--- src/rtl/ex_mem_skid_stage_pkg.sv ---
// Shared EX/MEM types: control bundle, default-width payload, payload width helper.
package ex_mem_pkg;

    localparam int XLEN_DEF   = 64;
    localparam int REG_AW_DEF = 5;

    typedef struct packed {
        logic memread;
        logic memwrite;
        logic memtoreg;
        logic regwrite;
    } ex_mem_ctrl_t;

    localparam int CTRL_W = $bits(ex_mem_ctrl_t);

    typedef struct packed {
        logic [XLEN_DEF-1:0]   aluout;
        logic [XLEN_DEF-1:0]   readdata2;
        logic [REG_AW_DEF-1:0] writeregister;
        ex_mem_ctrl_t          ctrl;
    } ex_mem_payload_t;

    // Packed payload width for a given datapath / register-address width.
    function automatic int payload_w(input int xlen, input int aw);
        return 2 * xlen + aw + CTRL_W;
    endfunction

endpackage

--- src/rtl/ex_mem_skid_stage_if.sv ---
// EX->MEM bus: producer handshake + payload, consumer handshake + registered outputs.
interface ex_mem_if #(
    parameter int XLEN   = 64,
    parameter int REG_AW = 5,
    parameter int CNT_W  = 16
);
    logic              flush;
    logic              in_valid;
    logic              in_ready;
    logic [XLEN-1:0]   aluout;
    logic [XLEN-1:0]   readdata2;
    logic [REG_AW-1:0] writeregister;
    logic              memread;
    logic              memwrite;
    logic              memtoreg;
    logic              regwrite;
    logic              out_valid;
    logic              out_ready;
    logic [XLEN-1:0]   aluout_out;
    logic [XLEN-1:0]   readdata2_out;
    logic [REG_AW-1:0] writeregister_out;
    logic              memread_out;
    logic              memwrite_out;
    logic              memtoreg_out;
    logic              regwrite_out;
    logic [CNT_W-1:0]  stall_cnt;

    // Environment side (EX producer, MEM consumer, flush source).
    modport master (
        output flush, in_valid, aluout, readdata2, writeregister,
               memread, memwrite, memtoreg, regwrite, out_ready,
        input  in_ready, out_valid, aluout_out, readdata2_out, writeregister_out,
               memread_out, memwrite_out, memtoreg_out, regwrite_out, stall_cnt
    );

    // Pipeline-stage side.
    modport slave (
        input  flush, in_valid, aluout, readdata2, writeregister,
               memread, memwrite, memtoreg, regwrite, out_ready,
        output in_ready, out_valid, aluout_out, readdata2_out, writeregister_out,
               memread_out, memwrite_out, memtoreg_out, regwrite_out, stall_cnt
    );
endinterface

--- src/rtl/ex_mem_skid_stage_pipe_skid_buf.sv ---
// Generic 2-entry (main + skid) valid/ready buffer with flush on a packed payload.
// in_ready depends on state only, so out_ready never reaches in_ready combinationally.
module pipe_skid_buf #(
    parameter int W = 8
) (
    input  logic         clk,
    input  logic         rst_n,
    input  logic         flush_i,
    input  logic         in_valid_i,
    output logic         in_ready_o,
    input  logic [W-1:0] in_data_i,
    output logic         out_valid_o,
    input  logic         out_ready_i,
    output logic [W-1:0] out_data_o
);
    logic         main_v_q, main_v_d;
    logic         skid_v_q, skid_v_d;
    logic [W-1:0] main_q, main_d;
    logic [W-1:0] skid_q, skid_d;
    logic         accept, pop;

    assign in_ready_o  = !skid_v_q;
    assign out_valid_o = main_v_q;
    assign out_data_o  = main_q;
    assign accept      = in_valid_i && !skid_v_q;
    assign pop         = main_v_q && out_ready_i;

    // Next-state: flush wins, then pop (skid refills main first), then plain accept.
    always_comb begin
        main_v_d = main_v_q;
        skid_v_d = skid_v_q;
        main_d   = main_q;
        skid_d   = skid_q;
        if (flush_i) begin
            main_v_d = 1'b0;
            skid_v_d = 1'b0;
        end else if (pop) begin
            if (skid_v_q) begin
                main_d   = skid_q;
                main_v_d = 1'b1;
                skid_v_d = accept;
                if (accept) skid_d = in_data_i;
            end else begin
                main_v_d = accept;
                if (accept) main_d = in_data_i;
            end
        end else if (accept) begin
            if (main_v_q) begin
                skid_d   = in_data_i;
                skid_v_d = 1'b1;
            end else begin
                main_d   = in_data_i;
                main_v_d = 1'b1;
            end
        end
    end

    // State registers with synchronous active-low reset.
    always_ff @(posedge clk) begin
        if (!rst_n) begin
            main_v_q <= 1'b0;
            skid_v_q <= 1'b0;
            main_q   <= '0;
            skid_q   <= '0;
        end else begin
            main_v_q <= main_v_d;
            skid_v_q <= skid_v_d;
            main_q   <= main_d;
            skid_q   <= skid_d;
        end
    end
endmodule

--- src/rtl/ex_mem_skid_stage.sv ---
// EX->MEM pipeline stage: skid buffer, bubble gating of controls, saturating stall counter.
module ex_mem_skid_stage
    import ex_mem_pkg::*;
#(
    parameter int XLEN   = 64,
    parameter int REG_AW = 5,
    parameter int CNT_W  = 16
) (
    input  logic   clk,
    input  logic   rst_n,
    ex_mem_if.slave bus
);
    localparam int W = payload_w(XLEN, REG_AW);
    localparam logic [CNT_W-1:0] CNT_MAX = {CNT_W{1'b1}};

    logic [W-1:0]     in_pl, out_pl;
    logic             out_valid;
    ex_mem_ctrl_t     ctrl_raw;
    logic [CNT_W-1:0] stall_cnt_q, stall_cnt_d;

    assign in_pl = {bus.aluout, bus.readdata2, bus.writeregister,
                    bus.memread, bus.memwrite, bus.memtoreg, bus.regwrite};

    pipe_skid_buf #(.W(W)) u_buf (
        .clk        (clk),
        .rst_n      (rst_n),
        .flush_i    (bus.flush),
        .in_valid_i (bus.in_valid),
        .in_ready_o (bus.in_ready),
        .in_data_i  (in_pl),
        .out_valid_o(out_valid),
        .out_ready_i(bus.out_ready),
        .out_data_o (out_pl)
    );

    assign {bus.aluout_out, bus.readdata2_out, bus.writeregister_out, ctrl_raw} = out_pl;
    assign bus.out_valid = out_valid;

    // Bubbles (invalid or flushed main slot) must never write memory or the register file.
    assign bus.memread_out  = ctrl_raw.memread  & out_valid;
    assign bus.memwrite_out = ctrl_raw.memwrite & out_valid;
    assign bus.memtoreg_out = ctrl_raw.memtoreg & out_valid;
    assign bus.regwrite_out = ctrl_raw.regwrite & out_valid;
    assign bus.stall_cnt    = stall_cnt_q;

    // Count cycles MEM holds off a valid entry; saturate rather than wrap.
    always_comb begin
        stall_cnt_d = stall_cnt_q;
        if (out_valid && !bus.out_ready && stall_cnt_q != CNT_MAX)
            stall_cnt_d = stall_cnt_q + 1'b1;
    end

    // Stall counter register; only reset clears it, flush does not.
    always_ff @(posedge clk) begin
        if (!rst_n) stall_cnt_q <= '0;
        else        stall_cnt_q <= stall_cnt_d;
    end
endmodule
--- src/flat_wrapper.sv ---
// flat-port wrapper written by rule: the top's interface ports become plain ports
module ex_mem_skid_stage_flat import ex_mem_pkg::*;
#(
    parameter int XLEN   = 64,
    parameter int REG_AW = 5,
    parameter int CNT_W  = 16
)
  (clk, rst_n, bus_flush, bus_in_valid, bus_aluout, bus_readdata2, bus_writeregister, bus_memread, bus_memwrite, bus_memtoreg, bus_regwrite, bus_out_ready, bus_in_ready, bus_out_valid, bus_aluout_out, bus_readdata2_out, bus_writeregister_out, bus_memread_out, bus_memwrite_out, bus_memtoreg_out, bus_regwrite_out, bus_stall_cnt);
  ex_mem_if #(.XLEN(XLEN), .REG_AW(REG_AW), .CNT_W(CNT_W)) bus_i ();
  input  logic clk;
  input  logic rst_n;
  input wire logic [$bits(bus_i.flush)-1:0] bus_flush;
  input wire logic [$bits(bus_i.in_valid)-1:0] bus_in_valid;
  input wire logic [$bits(bus_i.aluout)-1:0] bus_aluout;
  input wire logic [$bits(bus_i.readdata2)-1:0] bus_readdata2;
  input wire logic [$bits(bus_i.writeregister)-1:0] bus_writeregister;
  input wire logic [$bits(bus_i.memread)-1:0] bus_memread;
  input wire logic [$bits(bus_i.memwrite)-1:0] bus_memwrite;
  input wire logic [$bits(bus_i.memtoreg)-1:0] bus_memtoreg;
  input wire logic [$bits(bus_i.regwrite)-1:0] bus_regwrite;
  input wire logic [$bits(bus_i.out_ready)-1:0] bus_out_ready;
  output wire logic [$bits(bus_i.in_ready)-1:0] bus_in_ready;
  output wire logic [$bits(bus_i.out_valid)-1:0] bus_out_valid;
  output wire logic [$bits(bus_i.aluout_out)-1:0] bus_aluout_out;
  output wire logic [$bits(bus_i.readdata2_out)-1:0] bus_readdata2_out;
  output wire logic [$bits(bus_i.writeregister_out)-1:0] bus_writeregister_out;
  output wire logic [$bits(bus_i.memread_out)-1:0] bus_memread_out;
  output wire logic [$bits(bus_i.memwrite_out)-1:0] bus_memwrite_out;
  output wire logic [$bits(bus_i.memtoreg_out)-1:0] bus_memtoreg_out;
  output wire logic [$bits(bus_i.regwrite_out)-1:0] bus_regwrite_out;
  output wire logic [$bits(bus_i.stall_cnt)-1:0] bus_stall_cnt;
  assign bus_i.flush = bus_flush;
  assign bus_i.in_valid = bus_in_valid;
  assign bus_i.aluout = bus_aluout;
  assign bus_i.readdata2 = bus_readdata2;
  assign bus_i.writeregister = bus_writeregister;
  assign bus_i.memread = bus_memread;
  assign bus_i.memwrite = bus_memwrite;
  assign bus_i.memtoreg = bus_memtoreg;
  assign bus_i.regwrite = bus_regwrite;
  assign bus_i.out_ready = bus_out_ready;
  assign bus_in_ready = bus_i.in_ready;
  assign bus_out_valid = bus_i.out_valid;
  assign bus_aluout_out = bus_i.aluout_out;
  assign bus_readdata2_out = bus_i.readdata2_out;
  assign bus_writeregister_out = bus_i.writeregister_out;
  assign bus_memread_out = bus_i.memread_out;
  assign bus_memwrite_out = bus_i.memwrite_out;
  assign bus_memtoreg_out = bus_i.memtoreg_out;
  assign bus_regwrite_out = bus_i.regwrite_out;
  assign bus_stall_cnt = bus_i.stall_cnt;
  ex_mem_skid_stage #(.XLEN(XLEN), .REG_AW(REG_AW), .CNT_W(CNT_W)) u_core (.clk(clk), .rst_n(rst_n), .bus(bus_i));
endmodule
--- config.mk ---
export PLATFORM = asap7
export DESIGN_NAME = ex_mem_skid_stage_flat
export DESIGN_NICKNAME = d
export VERILOG_FILES = /design/src/rtl/ex_mem_skid_stage_pkg.sv /design/src/rtl/ex_mem_skid_stage_if.sv /design/src/rtl/ex_mem_skid_stage_pipe_skid_buf.sv /design/src/rtl/ex_mem_skid_stage.sv /design/src/flat_wrapper.sv
export SDC_FILE = /design/constraint.sdc
export NUM_CORES = 1
export LEC_CHECK = 0
export ABC_AREA = 1
export ABC_CLOCK_PERIOD_IN_PS = 470
export BUFFER_PORTS_ARGS = -buffer_cell BUFx2_ASAP7_75t_R
export CORE_MARGIN = 1.5
export CORE_UTILIZATION = 45
export CORNER = TC
export CTS_BUF_LIST = BUFx4_ASAP7_75t_R BUFx8_ASAP7_75t_R
export CTS_CLUSTER_SIZE = 8
export DETAILED_ROUTE_END_ITERATION = 10
export PLACE_DENSITY = 0.77
export SLEW_MARGIN = 30
export SYNTH_ARGS = -nofsm -noshare
export SYNTH_HDL_FRONTEND = slang
export SYNTH_SLANG_ARGS = --single-unit
--- constraint.sdc ---
# times in ps, capacitances in fF
create_clock -name clk -period 470 [get_ports clk]
set_input_delay 141 -clock clk [delete_from_list [all_inputs] [get_ports clk]]
set_output_delay 141 -clock clk [all_outputs]
set_load 10 [all_outputs]
After elaboration in Yosys (flattened, before gate mapping). Index checks and enable logic that the tools add are counted.

Bits in registers: 292. Input port bits: 142. Output and inout bits: 155.

Add/subtract/negate cells: 1. Eq/ne operators: 3. Multiplexer cells: 16. Bitwise gates (word level): 6. Reductions and logical operators: 13.

Operators with widths (number): $mux 137 (9); $add 16x1->16 const B (1); $ne 16x16->1 const B (1); $reduce_and 4->1 (2); $mux 1 (7); $reduce_bool 2->1 (3); $and 1x1->1 (4); $logic_and 1x1->1 (4); $logic_not 1->1 (2); $ne 2x1->1 const B (1); $ne 2x2->1 const B (1); $not 1->1 (2); $reduce_and 2->1 (1); $reduce_or 2->1 (1).

Longest topological paths before layout. Gate-level depths: netlist of the first run.

Word-level depth: 5. Mapped depth: 9. Mapped depth without buffers: 8.

Hierarchy. Synthesis of the first run repeated with hierarchy kept, for this count alone.

Cell total of the unflattened synthesis: 1966. Area, all modules: 248.414 um2.

By module, submodules not included: pipe_skid_buf (times used 1, cells an instance 1821, area an instance 231.093 um2, seq. area each 80.482 um2); ex_mem_skid_stage (times used 1, cells an instance 145, area an instance 17.321 um2, seq. area each 4.666 um2).

Worst setup path after synthesis of the first run. Ideal clock, no wire load.

Path type: input-to-reg. Start: input port rst_n. End: register u_core.u_buf.skid_q[126]. Setup time: 18.0 ps. Data arrival time: 301.2 ps. Required time: 452.0 ps. Setup slack: 150.8 ps. Stages on the path: 6. Path buffers: 3. Cell sequence: BUFx2 -> INVx1 -> BUFx2 -> BUFx2 -> AOI21x1 -> OA21x2.

RTL lines: start, declared (line flat_wrapper.sv:11) `input logic rst_n;`; end signal, assigned (line ex_mem_skid_stage_pipe_skid_buf.sv:69) `skid_q <= skid_d;`; end, declared (line ex_mem_skid_stage_pipe_skid_buf.sv:19) `logic [W-1:0] skid_q, skid_d;`.

Final worst setup path of the first run.
Start: register u_core.u_buf.main_v_q (netlist: u_core.u_buf.out_valid_o). End: register u_core.u_buf.skid_q[70].

Cells in the longest elaborated chain, start to end: 3. Elaborated cells between the ends (all ways): 5. Classes of those cells: eq/ne: 1; mux: 1; reduce/logical: 3.

RTL lines: start, declared (line ex_mem_skid_stage_pipe_skid_buf.sv:16) `logic main_v_q, main_v_d;`; start signal, assigned (line ex_mem_skid_stage_pipe_skid_buf.sv:66) `main_v_q <= main_v_d;`; $logic_and 1x1->1 (line ex_mem_skid_stage_pipe_skid_buf.sv:26) `assign pop = main_v_q && out_ready_i;`; $ne 2x2->1 (no source line) / $reduce_bool 2->1 (equally long branches); $reduce_and 4->1 (no source line).

Parallel ways exist; a longest one is shown, timed or not. A chain may end at the register's enable or synchronous reset.

==> metrics.cfg, run 1 <==
[worst_setup_path]
worstPathMaxFanout = 95
r2r_cells = 6
rrSetupSlack_ps = 68
cp.arrival_ps = 470
r2r-end = u_core.u_buf.skid_q[70]
r2r_start = u_core.u_buf.out_valid_o
worstPathRequired_ps = 537
worstSetupPathType = reg2reg
startpoint_type = flop
cp-end-kind = flop

[synth]
yosysTopAreaCell = DFFHQNx1
synth_area_leaders = DFFHQNx1 (39%), OA21x2 (19%), INVx1 (8.7%)
synth_top_area_share_pct = 39.1
yosysMostFrequentCell = INVx1
synth_area_um2 = 218
yosysWarnings = 1
ys_seq_elements = 292
yosysSeqAreaShare_pct = 39.1
synth.distinct_cells = 22
syn_avg_cell_area_um2 = 0.114
netlist_instances = 1918
synth_common_cells = INVx1 (431), OA21x2 (413), DFFHQNx1 (292)
syn_nets = 2060
async_flop_share_pct = 0
synthFlopType = DFFHQNx1

[flow_run]
max-cap-violations = 0

[layout]
stdcell_area_um2 = 238
final_core_util_pct = 49.5
antenna_cells = 0
fin_nets = 2177
layout-drive-gt1-share_pct = 39.4
syn_to_final_growth_pct = 9.32

[power]
switching_share_pct = 27.6
p_comb_share_pct = 19.5
power.density_mw_per_mm2 = 7090
power_frac_clock_pct = 33.8
p_leak_nw = 220
p_seq_share_pct = 46.7
finalPower_mw = 1.69
power.internal_mw = 1.22
ir_worst_vdd_uv = 3790
switchingPower_mw = 0.466

[clock_tree]
clk_pin_slew_ps = 14
numCtsBuffers = 42
clkSinkCount = 292
cts_hold_buf = 0
h-tree-depth = 2
cts_resized = 0
tritoncts = done
clk_latency_ps = 84
cts_max_path_buffers = 3
cts_setup_buffers = 0
cts-root-buf = BUFx8

[floorplan]
io_pins = 297
initial_core_util_pct = 45.3
die_y_um = 25.0
die_area_um2 = 625
rows = 81
die_x_um = 25.0
coreArea_um2 = 481

[sta]
fmax_mhz = 2490
timing_worst_slew_pin_value_ps = 246
rsz0062_at_grt = false
finalClockSkew_ps = 6.54
slew_violations = 0
layout_setup_ws_ps = 67.8
finalHoldViolations = 0
finalSetupTns_ps = 0
finalSetupViolations = 0
relSlewSlack_pct = 23.3
layout_min_cycle_time_ps = 402
finalCritPeriodShare_pct = 85.6

[worst_hold_path]
whs_path_depth = 1
min-delay-start = u_core.bus.stall_cnt[15]
min_to = u_core.bus.stall_cnt[15]
hold_path_class = reg2reg

[drt]
wirelength_um = 4450
wl_per_cell_um = 2.02
dr.pass1.iters = 4
ant_nets = 0
via_per_inst = 6.73
drc = 0
drtIter0Drc = 207
vias = 14799

[placed_design]
place_area_um2 = 229
io_buffers = 296
hpwl_um = 3090
place.gp.congestion = 0.533
post-place-ws_ps = 69.4

[run_status]
status = complete, no violations

[global_route]
overflow = 0
grt_usage_pct = 8.52
grt_max_degree = 105
grt_pass1_vias = 13940
grt_first_pass_wirelength_um = 6990

[layer usage]
metal  track usage, %  wire length [um]  up-vias
M1                  -                 -     6029
M2               19.9              1750     7767
M3               16.0              1960      797
M4               3.63               540      206
M5               2.45               206        0
M6                  0                 0        0
M7                  0                 0        -
[power groups by stage]
stage               logic (mW)  clock network (mW)  registers, mW
CTS                      0.330               0.579          0.788
finish                   0.329               0.571          0.788
detailed placement       0.328                   0          0.809
floorplan                0.286                   0          0.808
global placement         0.325                   0          0.809
global route             0.343               0.606          0.788
[layout by cell type (no fill, tap or decap), drive strengths merged]
cell type and n:
INV 438, OAI21 9, AND3 1, AND2 2, BUF 374, AOI211 1, DFFHQN 292, NOR2 179
NAND2 24, AO21 143, NAND3 3, AOI21 156, AND4 2, OR3 1, OA21 413
[registers in the layout (all words and copies together) (netlist names)]
signal and count:
u_core.u_buf.out_valid_o 1, u_core.u_buf.skid_q 137, u_core.u_buf.skid_v_q 1, u_core.u_buf.out_data_o 137, u_core.bus.stall_cnt 16
[stage by stage]
stage	hold WS (ps)	cells
after floorplan	57.2	1918
after global placement	59.0	2148
after detailed placement	60.8	2150
after CTS	61.1	2197
after global routing	62.9	2200
final	60.8	2200
[worst max-delay path by stage]
stage | startpoint | endpoint | cells after the start | slack, ps
after detailed placement | bus_out_ready | u_core.u_buf.out_data_o[85] | 8 | 69
final | u_core.u_buf.out_valid_o | u_core.u_buf.skid_q[70] | 6 | 68
after global placement | bus_out_ready | u_core.u_buf.skid_q[39] | 6 | 78
after CTS | u_core.u_buf.out_valid_o | bus_memwrite_out | 2 | 72
after floorplan | rst_n | u_core.u_buf.skid_q[126] | 6 | 151
after global routing | u_core.u_buf.out_valid_o | bus_memwrite_out | 2 | 67
[worst max-delay path, stage by stage, from the launching register on]
cell	delay, ps
DFFHQNx1	93
NOR2x2	44
AND4x1	36
BUFx24	33
BUFx24	31
AOI21x1	35
OA21x2	28
[cells by family (layout without fill, tap and decap cells)]
| logic type | count (synthesis) | count (layout) | share of synthesized area (%) |
|---|---|---|---|
| DFF | 292 | 292 | 39.1 |
| buffers and inverters | 692 | 812 | 18.1 |
| and+or+nand+nor | 212 | 212 | 8.76 |
| AOI/OAI and AO/OA | 722 | 722 | 34.0 |
[area by class of cell]
| cell class | count | area [um2] |
|---|---|---|
| Fill cell | 2369 | 243 |
| Multi-Input combinational cell | 934 | 93.2 |
| Sequential cell | 292 | 85.1 |
| Timing Repair Buffer | 330 | 28.0 |
| Inverter | 435 | 19.2 |
| Clock buffer | 44 | 7.63 |
| Tap cell | 162 | 4.72 |
| Clock inverter | 3 | 0.233 |
Note: power is estimated with default switching activity, not from simulation.
==> inputs of run 2 (changes only) <==
- CORE_UTILIZATION: 45 -> 55
- PLACE_DENSITY: 0.77 -> 0.89
==> run 2 against run 1 <==
Cell count is 0.59% lower. Wire length is 0.16% higher. Register-to-register slack better by 55 ps. Sequential power hardly changed. Maximum frequency is 1.3% higher. Clock power is 4.9% lower. Via count is 1.5% higher.
==> metrics.cfg, run 2 (synthesis results as in run 1) <==
[run_status]
status = complete, no violations

[worst_hold_path]
hold_path_class = in2reg

[placed_design]
io_buffers = 296  ; unchanged
hpwl_um = 3130  ; +1.2%
place.gp.congestion = 0.550  ; +3.1%

[layout]
fillers = 1936  ; -18%
multi_input_area_um2 = 93.2  ; unchanged
final_cell_mix = INVx1 (430), OA21x2 (413), BUFx2 (295)
mostFrequentLayoutCell = INVx1
layout-drive-gt1-share_pct = 39.4  ; +0.089 points
fin_nets = 2180  ; +0.14%
seqCellArea_um2 = 85.1  ; unchanged
syn_to_final_growth_pct = 8.23
antenna_cells = 0  ; unchanged

[clock_tree]
cts_resized = 0  ; unchanged
cts_hold_buf = 0  ; unchanged
cts_max_path_buffers = 3  ; unchanged
clkSinkCount = 292  ; unchanged
cts-root-buf = BUFx4
h-tree-depth = 2  ; unchanged
cts_setup_buffers = 0  ; unchanged
clk_latency_ps = 100  ; +15 ps
numCtsBuffers = 42  ; unchanged
clk_pin_slew_ps = 15  ; about the same
tritoncts = done

[worst_setup_path]
worstSetupPathType = reg2out
path_cells = NOR2x1 -> BUFx2
startpoint_type = flop
cp.arrival_ps = 256  ; -214 ps
worstPathMaxFanout = 7  ; -93%
cp-end-kind = primary output
cp_slowest_cell = DFFHQNx1
worstPathRequired_ps = 329  ; -208 ps
crit_buf_inv = 1  ; -1
critPathTopFamily = flip-flops
slowest_delay_ps = 88  ; -5 ps

[sta]
rsz0062_at_grt = false
finalSetupViolations = 0  ; unchanged
relSlewSlack_pct = 43.3  ; +20 points
slew_violations = 0  ; unchanged
finalSetupTns_ps = 0  ; unchanged
timing_worst_slew_pin_value_ps = 181  ; -64.3 ps
fmax_mhz = 2520  ; +1.3%
finalHoldViolations = 0  ; unchanged
finalClockSkew_ps = 6.11  ; -0.423 ps
layout_min_cycle_time_ps = 397  ; -5.14 ps
finalCritPeriodShare_pct = 84.5  ; -1.1 points

[drt]
via_per_inst = 6.87  ; +2.1%
m2Wirelength_um = 1630  ; -6.5%
m4_length_um = 553  ; +2.4%
dr.pass1.iters = 4  ; unchanged
ant_nets = 0  ; unchanged
wl_m3_um = 2080  ; +5.9%
wirelength_um = 4460  ; +0.16%
drc = 0  ; unchanged
wl_per_cell_um = 2.04  ; +0.75%
drtIter0Drc = 279  ; +35%
vias = 15027  ; +1.5%

[floorplan]
rows = 73  ; -9.9%
io_pins = 297  ; unchanged
die_area_um2 = 524  ; -16%
die_x_um = 22.9  ; -8.4%
coreArea_um2 = 392  ; -19%
die_y_um = 22.9  ; -8.4%
initial_core_util_pct = 55.6  ; +10 points

[global_route]
grt_first_pass_wirelength_um = 7060  ; +0.87%
grt_pass1_vias = 14059  ; +0.85%
grt_usage_pct = 10.1  ; +1.5 points
grt_max_degree = 142  ; +35%
overflow = 0  ; unchanged

[power]
finalPower_mw = 1.66  ; -1.8%
p_leak_nw = 215  ; -2.4%
ir_worst_vdd_uv = 2530  ; -33%
power.density_mw_per_mm2 = 7040  ; -0.77%

[flow_run]
max-cap-violations = 0  ; unchanged

## run 2: layout make-up
type	instances	share of cell area, %
inverters	435	8.14
clock buffers	43	3.01
multi-input cells	934	39.5
well taps	146	1.81
flip-flops and latches	292	36.1
repair buffers	333	11.3
clock inverters	4	0.124
## run 2: metrics by stage
step	std cells	setup WS, ps	util (%)	cell area (um2)	hold slack, ps
4_1_cts	2186	68.0	60.1	235	53.3
3_5_place_dp	2139	76.9	58.2	228	65.7
2_1_floorplan	1918	151	-	218	57.2
6_report	2187	72.9	60.2	236	59.8
5_1_grt	2187	58.7	60.2	236	50.0
3_3_place_gp	2139	80.2	58.2	228	64.6
## run 2: worst paths after layout
| path | endpoint | cells after the start | from | slack, ps |
|---|---|---|---|---|
| setup / recovery | bus_memread_out | 2 | u_core.u_buf.out_valid_o | 73 |
| hold reg to reg | u_core.bus.stall_cnt[15] | 1 | u_core.bus.stall_cnt[15] | 67 |
| hold / removal | u_core.u_buf.out_valid_o | 2 | bus_flush | 60 |
| setup reg to reg | u_core.u_buf.out_data_o[71] | 7 | u_core.u_buf.out_valid_o | 123 |
## run 2: routing by layer
metal  vias up  part of all wire (%)  global-route usage (%)
M1        6035                     -                       -
M2        7874                    37                    22.8
M5           0                   4.4                    2.77
M4         221                    12                    4.01
M6           0                     0                       0
M7           -                     0                       0
M3         897                    47                    19.7
## run 2: where the power goes
group          total, mW  switching, mW  leakage, nW  internal [mW]
registers          0.788        0.00912         64.8          0.779
clock network      0.543          0.253         9.86          0.290
logic              0.327          0.201          140          0.125
total               1.66          0.464          215           1.19
==> inputs of run 3 (changes only) <==
- ABC_AREA: 1 -> 0
- ABC_CLOCK_PERIOD_IN_PS: 470 -> 330
- CORE_UTILIZATION: 55 -> 52
- clock period: 470 -> 330 ps (I/O delays scaled with it)
==> run 3 against run 2 <==
First-iteration DRC count increased by 26%. Sequential power rose by 45%. Design area is 5.4% lower. Sequential share of layout area rose by 2.1 points. Setup slack lost 64 ps. Register-to-register slack worse by 100 ps. Area after synthesis decreased by 7.1%. Synthesized cell count down 16%. Cell count is 13% lower. Clock-buffer cell count rose by 4.
==> metrics.cfg, run 3 <==
[worst_hold_path]
whs_path_depth = 2  ; unchanged
hold_path_class = in2reg

[placed_design]
dp.cells = 1845  ; -14%
io_buffers = 296  ; unchanged
post-place-ws_ps = 3.20  ; -73.7 ps
hpwl_um = 2950  ; -5.8%
place.gp.congestion = 0.555  ; +0.91%
place_area_um2 = 213  ; -6.4%

[sta]
finalSetupTns_ps = 0  ; unchanged
rsz0062_at_grt = true
finalSetupViolations = 0  ; unchanged
slew_violations = 0  ; unchanged
layout_min_cycle_time_ps = 321
layout_setup_ws_ps = 8.86  ; -64.0 ps
relSlewSlack_pct = 54.4  ; +11 points
finalClockSkew_ps = 7.37  ; +1.26 ps
timing_worst_slew_pin_value_ps = 146  ; -35.3 ps
hold-worst-slack_ps = 21.3  ; -38.6 ps
fmax_mhz = 3110
finalHoldViolations = 0  ; unchanged
finalCritPeriodShare_pct = 97.3

[synth]
yosysSeqAreaShare_pct = 42.1  ; +3.0 points
synth-simple-area-share_pct = 20.4  ; +12 points
synth.distinct_cells = 24  ; +9.1%
synth_comb_area_leader = compound AO/OA/AOI/OAI gates
synth_area_leaders = DFFHQNx1 (42%), OA211x2 (16%), NAND2x1 (12%)
syn_nets = 1747  ; -15%
ys_seq_elements = 292  ; unchanged
yosysMostFrequentCell = DFFHQNx1
syn_avg_cell_area_um2 = 0.126  ; +11%
synth-compound-area-share_pct = 22.4  ; -12 points
synth_common_cells = DFFHQNx1 (292), NAND2x1 (278), OA211x2 (275)
synthAdderAreaFrac_pct = 0  ; unchanged
synth_xor_area_share_pct = 0.555  ; +0.55 points
synth_area_um2 = 202  ; -7.1%
synth_top_area_share_pct = 42.1  ; +3.0 points
synthFlopType = DFFHQNx1
async_flop_share_pct = 0  ; unchanged
yosysTopAreaCell = DFFHQNx1
netlist_instances = 1605  ; -16%
yosysWarnings = 1  ; unchanged

[layout]
fillers = 1729  ; -11%
final_core_util_pct = 58.2  ; -2.0 points
seqCellArea_um2 = 85.1  ; unchanged
syn_to_final_growth_pct = 10.2
layout-drive-gt1-share_pct = 40.8  ; +1.4 points
antenna_cells = 0  ; unchanged
fin_nets = 1899  ; -13%
final_cell_mix = DFFHQNx1 (292), BUFx2 (281), NAND2x1 (278)
multi_input_area_um2 = 87.9  ; -5.7%
stdcell_area_um2 = 223  ; -5.4%
mostFrequentLayoutCell = DFFHQNx1
stdcell_count = 1904  ; -13%

[clock_tree]
cts-root-buf = BUFx4
tritoncts = done
clk_pin_slew_ps = 13  ; about the same
h-tree-depth = 2  ; unchanged
clkSinkCount = 292  ; unchanged
cts_hold_buf = 0  ; unchanged
numCtsBuffers = 42  ; unchanged
cts_max_path_buffers = 3  ; unchanged
clk_latency_ps = 98  ; about the same

[power]
power.internal_mw = 1.71  ; +43%
power.density_mw_per_mm2 = 10400  ; +49%
p_seq_share_pct = 49.1  ; +1.6 points
switching_share_pct = 26.6  ; -1.4 points
switchingPower_mw = 0.619  ; +34%
ir_worst_vdd_uv = 3470  ; +37%
power_frac_clock_pct = 34.4  ; +1.6 points
p_comb_share_pct = 16.5  ; -3.2 points
p_leak_nw = 208  ; -3.4%
finalPower_mw = 2.33  ; +40%

[floorplan]
die_y_um = 22.7  ; -0.75%
die_area_um2 = 517  ; -1.5%
die_x_um = 22.7  ; -0.75%
coreArea_um2 = 383  ; -2.2%
io_pins = 297  ; unchanged
rows = 72  ; -1.4%
initial_core_util_pct = 52.8  ; -2.8 points

[worst_setup_path]
r2r_cells = 8  ; +1
worstPathRequired_ps = 231  ; -98 ps
worstSetupPathType = reg2out
worstPathMaxFanout = 4  ; -3
cp.arrival_ps = 222  ; -34 ps
startpoint_type = flop
cp-end-kind = primary output

[drt]
dr.pass1.iters = 4  ; unchanged
wirelength_um = 4030  ; -9.7%
drc = 0  ; unchanged
vias = 13652  ; -9.2%
drtIter0Drc = 351  ; +26%
ant_nets = 0  ; unchanged
wl_per_cell_um = 2.11  ; +3.7%
via_per_inst = 7.17  ; +4.4%

[flow_run]
max-cap-violations = 0  ; unchanged

[global_route]
grt_usage_pct = 9.14  ; -0.93 points
grt_max_degree = 98  ; -31%
grt_first_pass_wirelength_um = 6310  ; -11%
overflow = 0  ; unchanged
grt_pass1_vias = 12718  ; -9.5%

[run_status]
status = complete, no violations

## run 3: metal layers
layer  up-vias  global-route usage, %  routed length (um)
M6           0                      0                   0
M3         781                   18.5                1930
M5           0                   3.36                 250
M4         251                   3.23                 417
M7           -                      0                   0
M2        7172                   19.5                1430
M1        5448                      -                   -
## run 3: path summary, 6_finish.rpt
path                                          startpoint                       end  slack, ps
worst max-delay path            u_core.u_buf.out_valid_o          bus_regwrite_out          9
worst min-delay path                           bus_flush  u_core.u_buf.out_valid_o         21
worst max register to register  u_core.u_buf.out_valid_o   u_core.u_buf.skid_q[82]         23
worst min register to register  u_core.bus.stall_cnt[15]  u_core.bus.stall_cnt[15]         59
## run 3: final cells by class
class / count / area share, %
multi-input cells: 896 / 39.4
flip-flops and latches: 292 / 38.2
repair buffers: 369 / 13.9
clock buffers: 47 / 3.52
inverters: 156 / 3.07
well taps: 144 / 1.88
## run 3: timing repair
item | CTS | global route
pin swaps | 0 | 0
resized for setup | 11 | 21
endpoints found under the hold margin | 0 | 0
setup endpoints to repair | 9 | 17
setup buffers | 2 | 10
## run 3: worst max-delay path: stages, from the launching register on
cell      delay [ps]
DFFHQNx1          57
BUFx6f            27
NOR2x2            14
BUFx6f            25
## run 3: power by group through the flow
stage	combinational, mW	sequential [mW]	clock [mW]
after CTS	0.385	1.14	0.808
after global placement	0.380	1.17	0
after floorplan	0.327	1.17	0
final	0.384	1.14	0.802
after detailed placement	0.383	1.17	0
after global routing	0.399	1.14	0.844
## run 3: cell families after synthesis
family	count (synthesis)
xor+xnor	7
compound gates	422
flops	292
simple gates	467
buf+inv	417
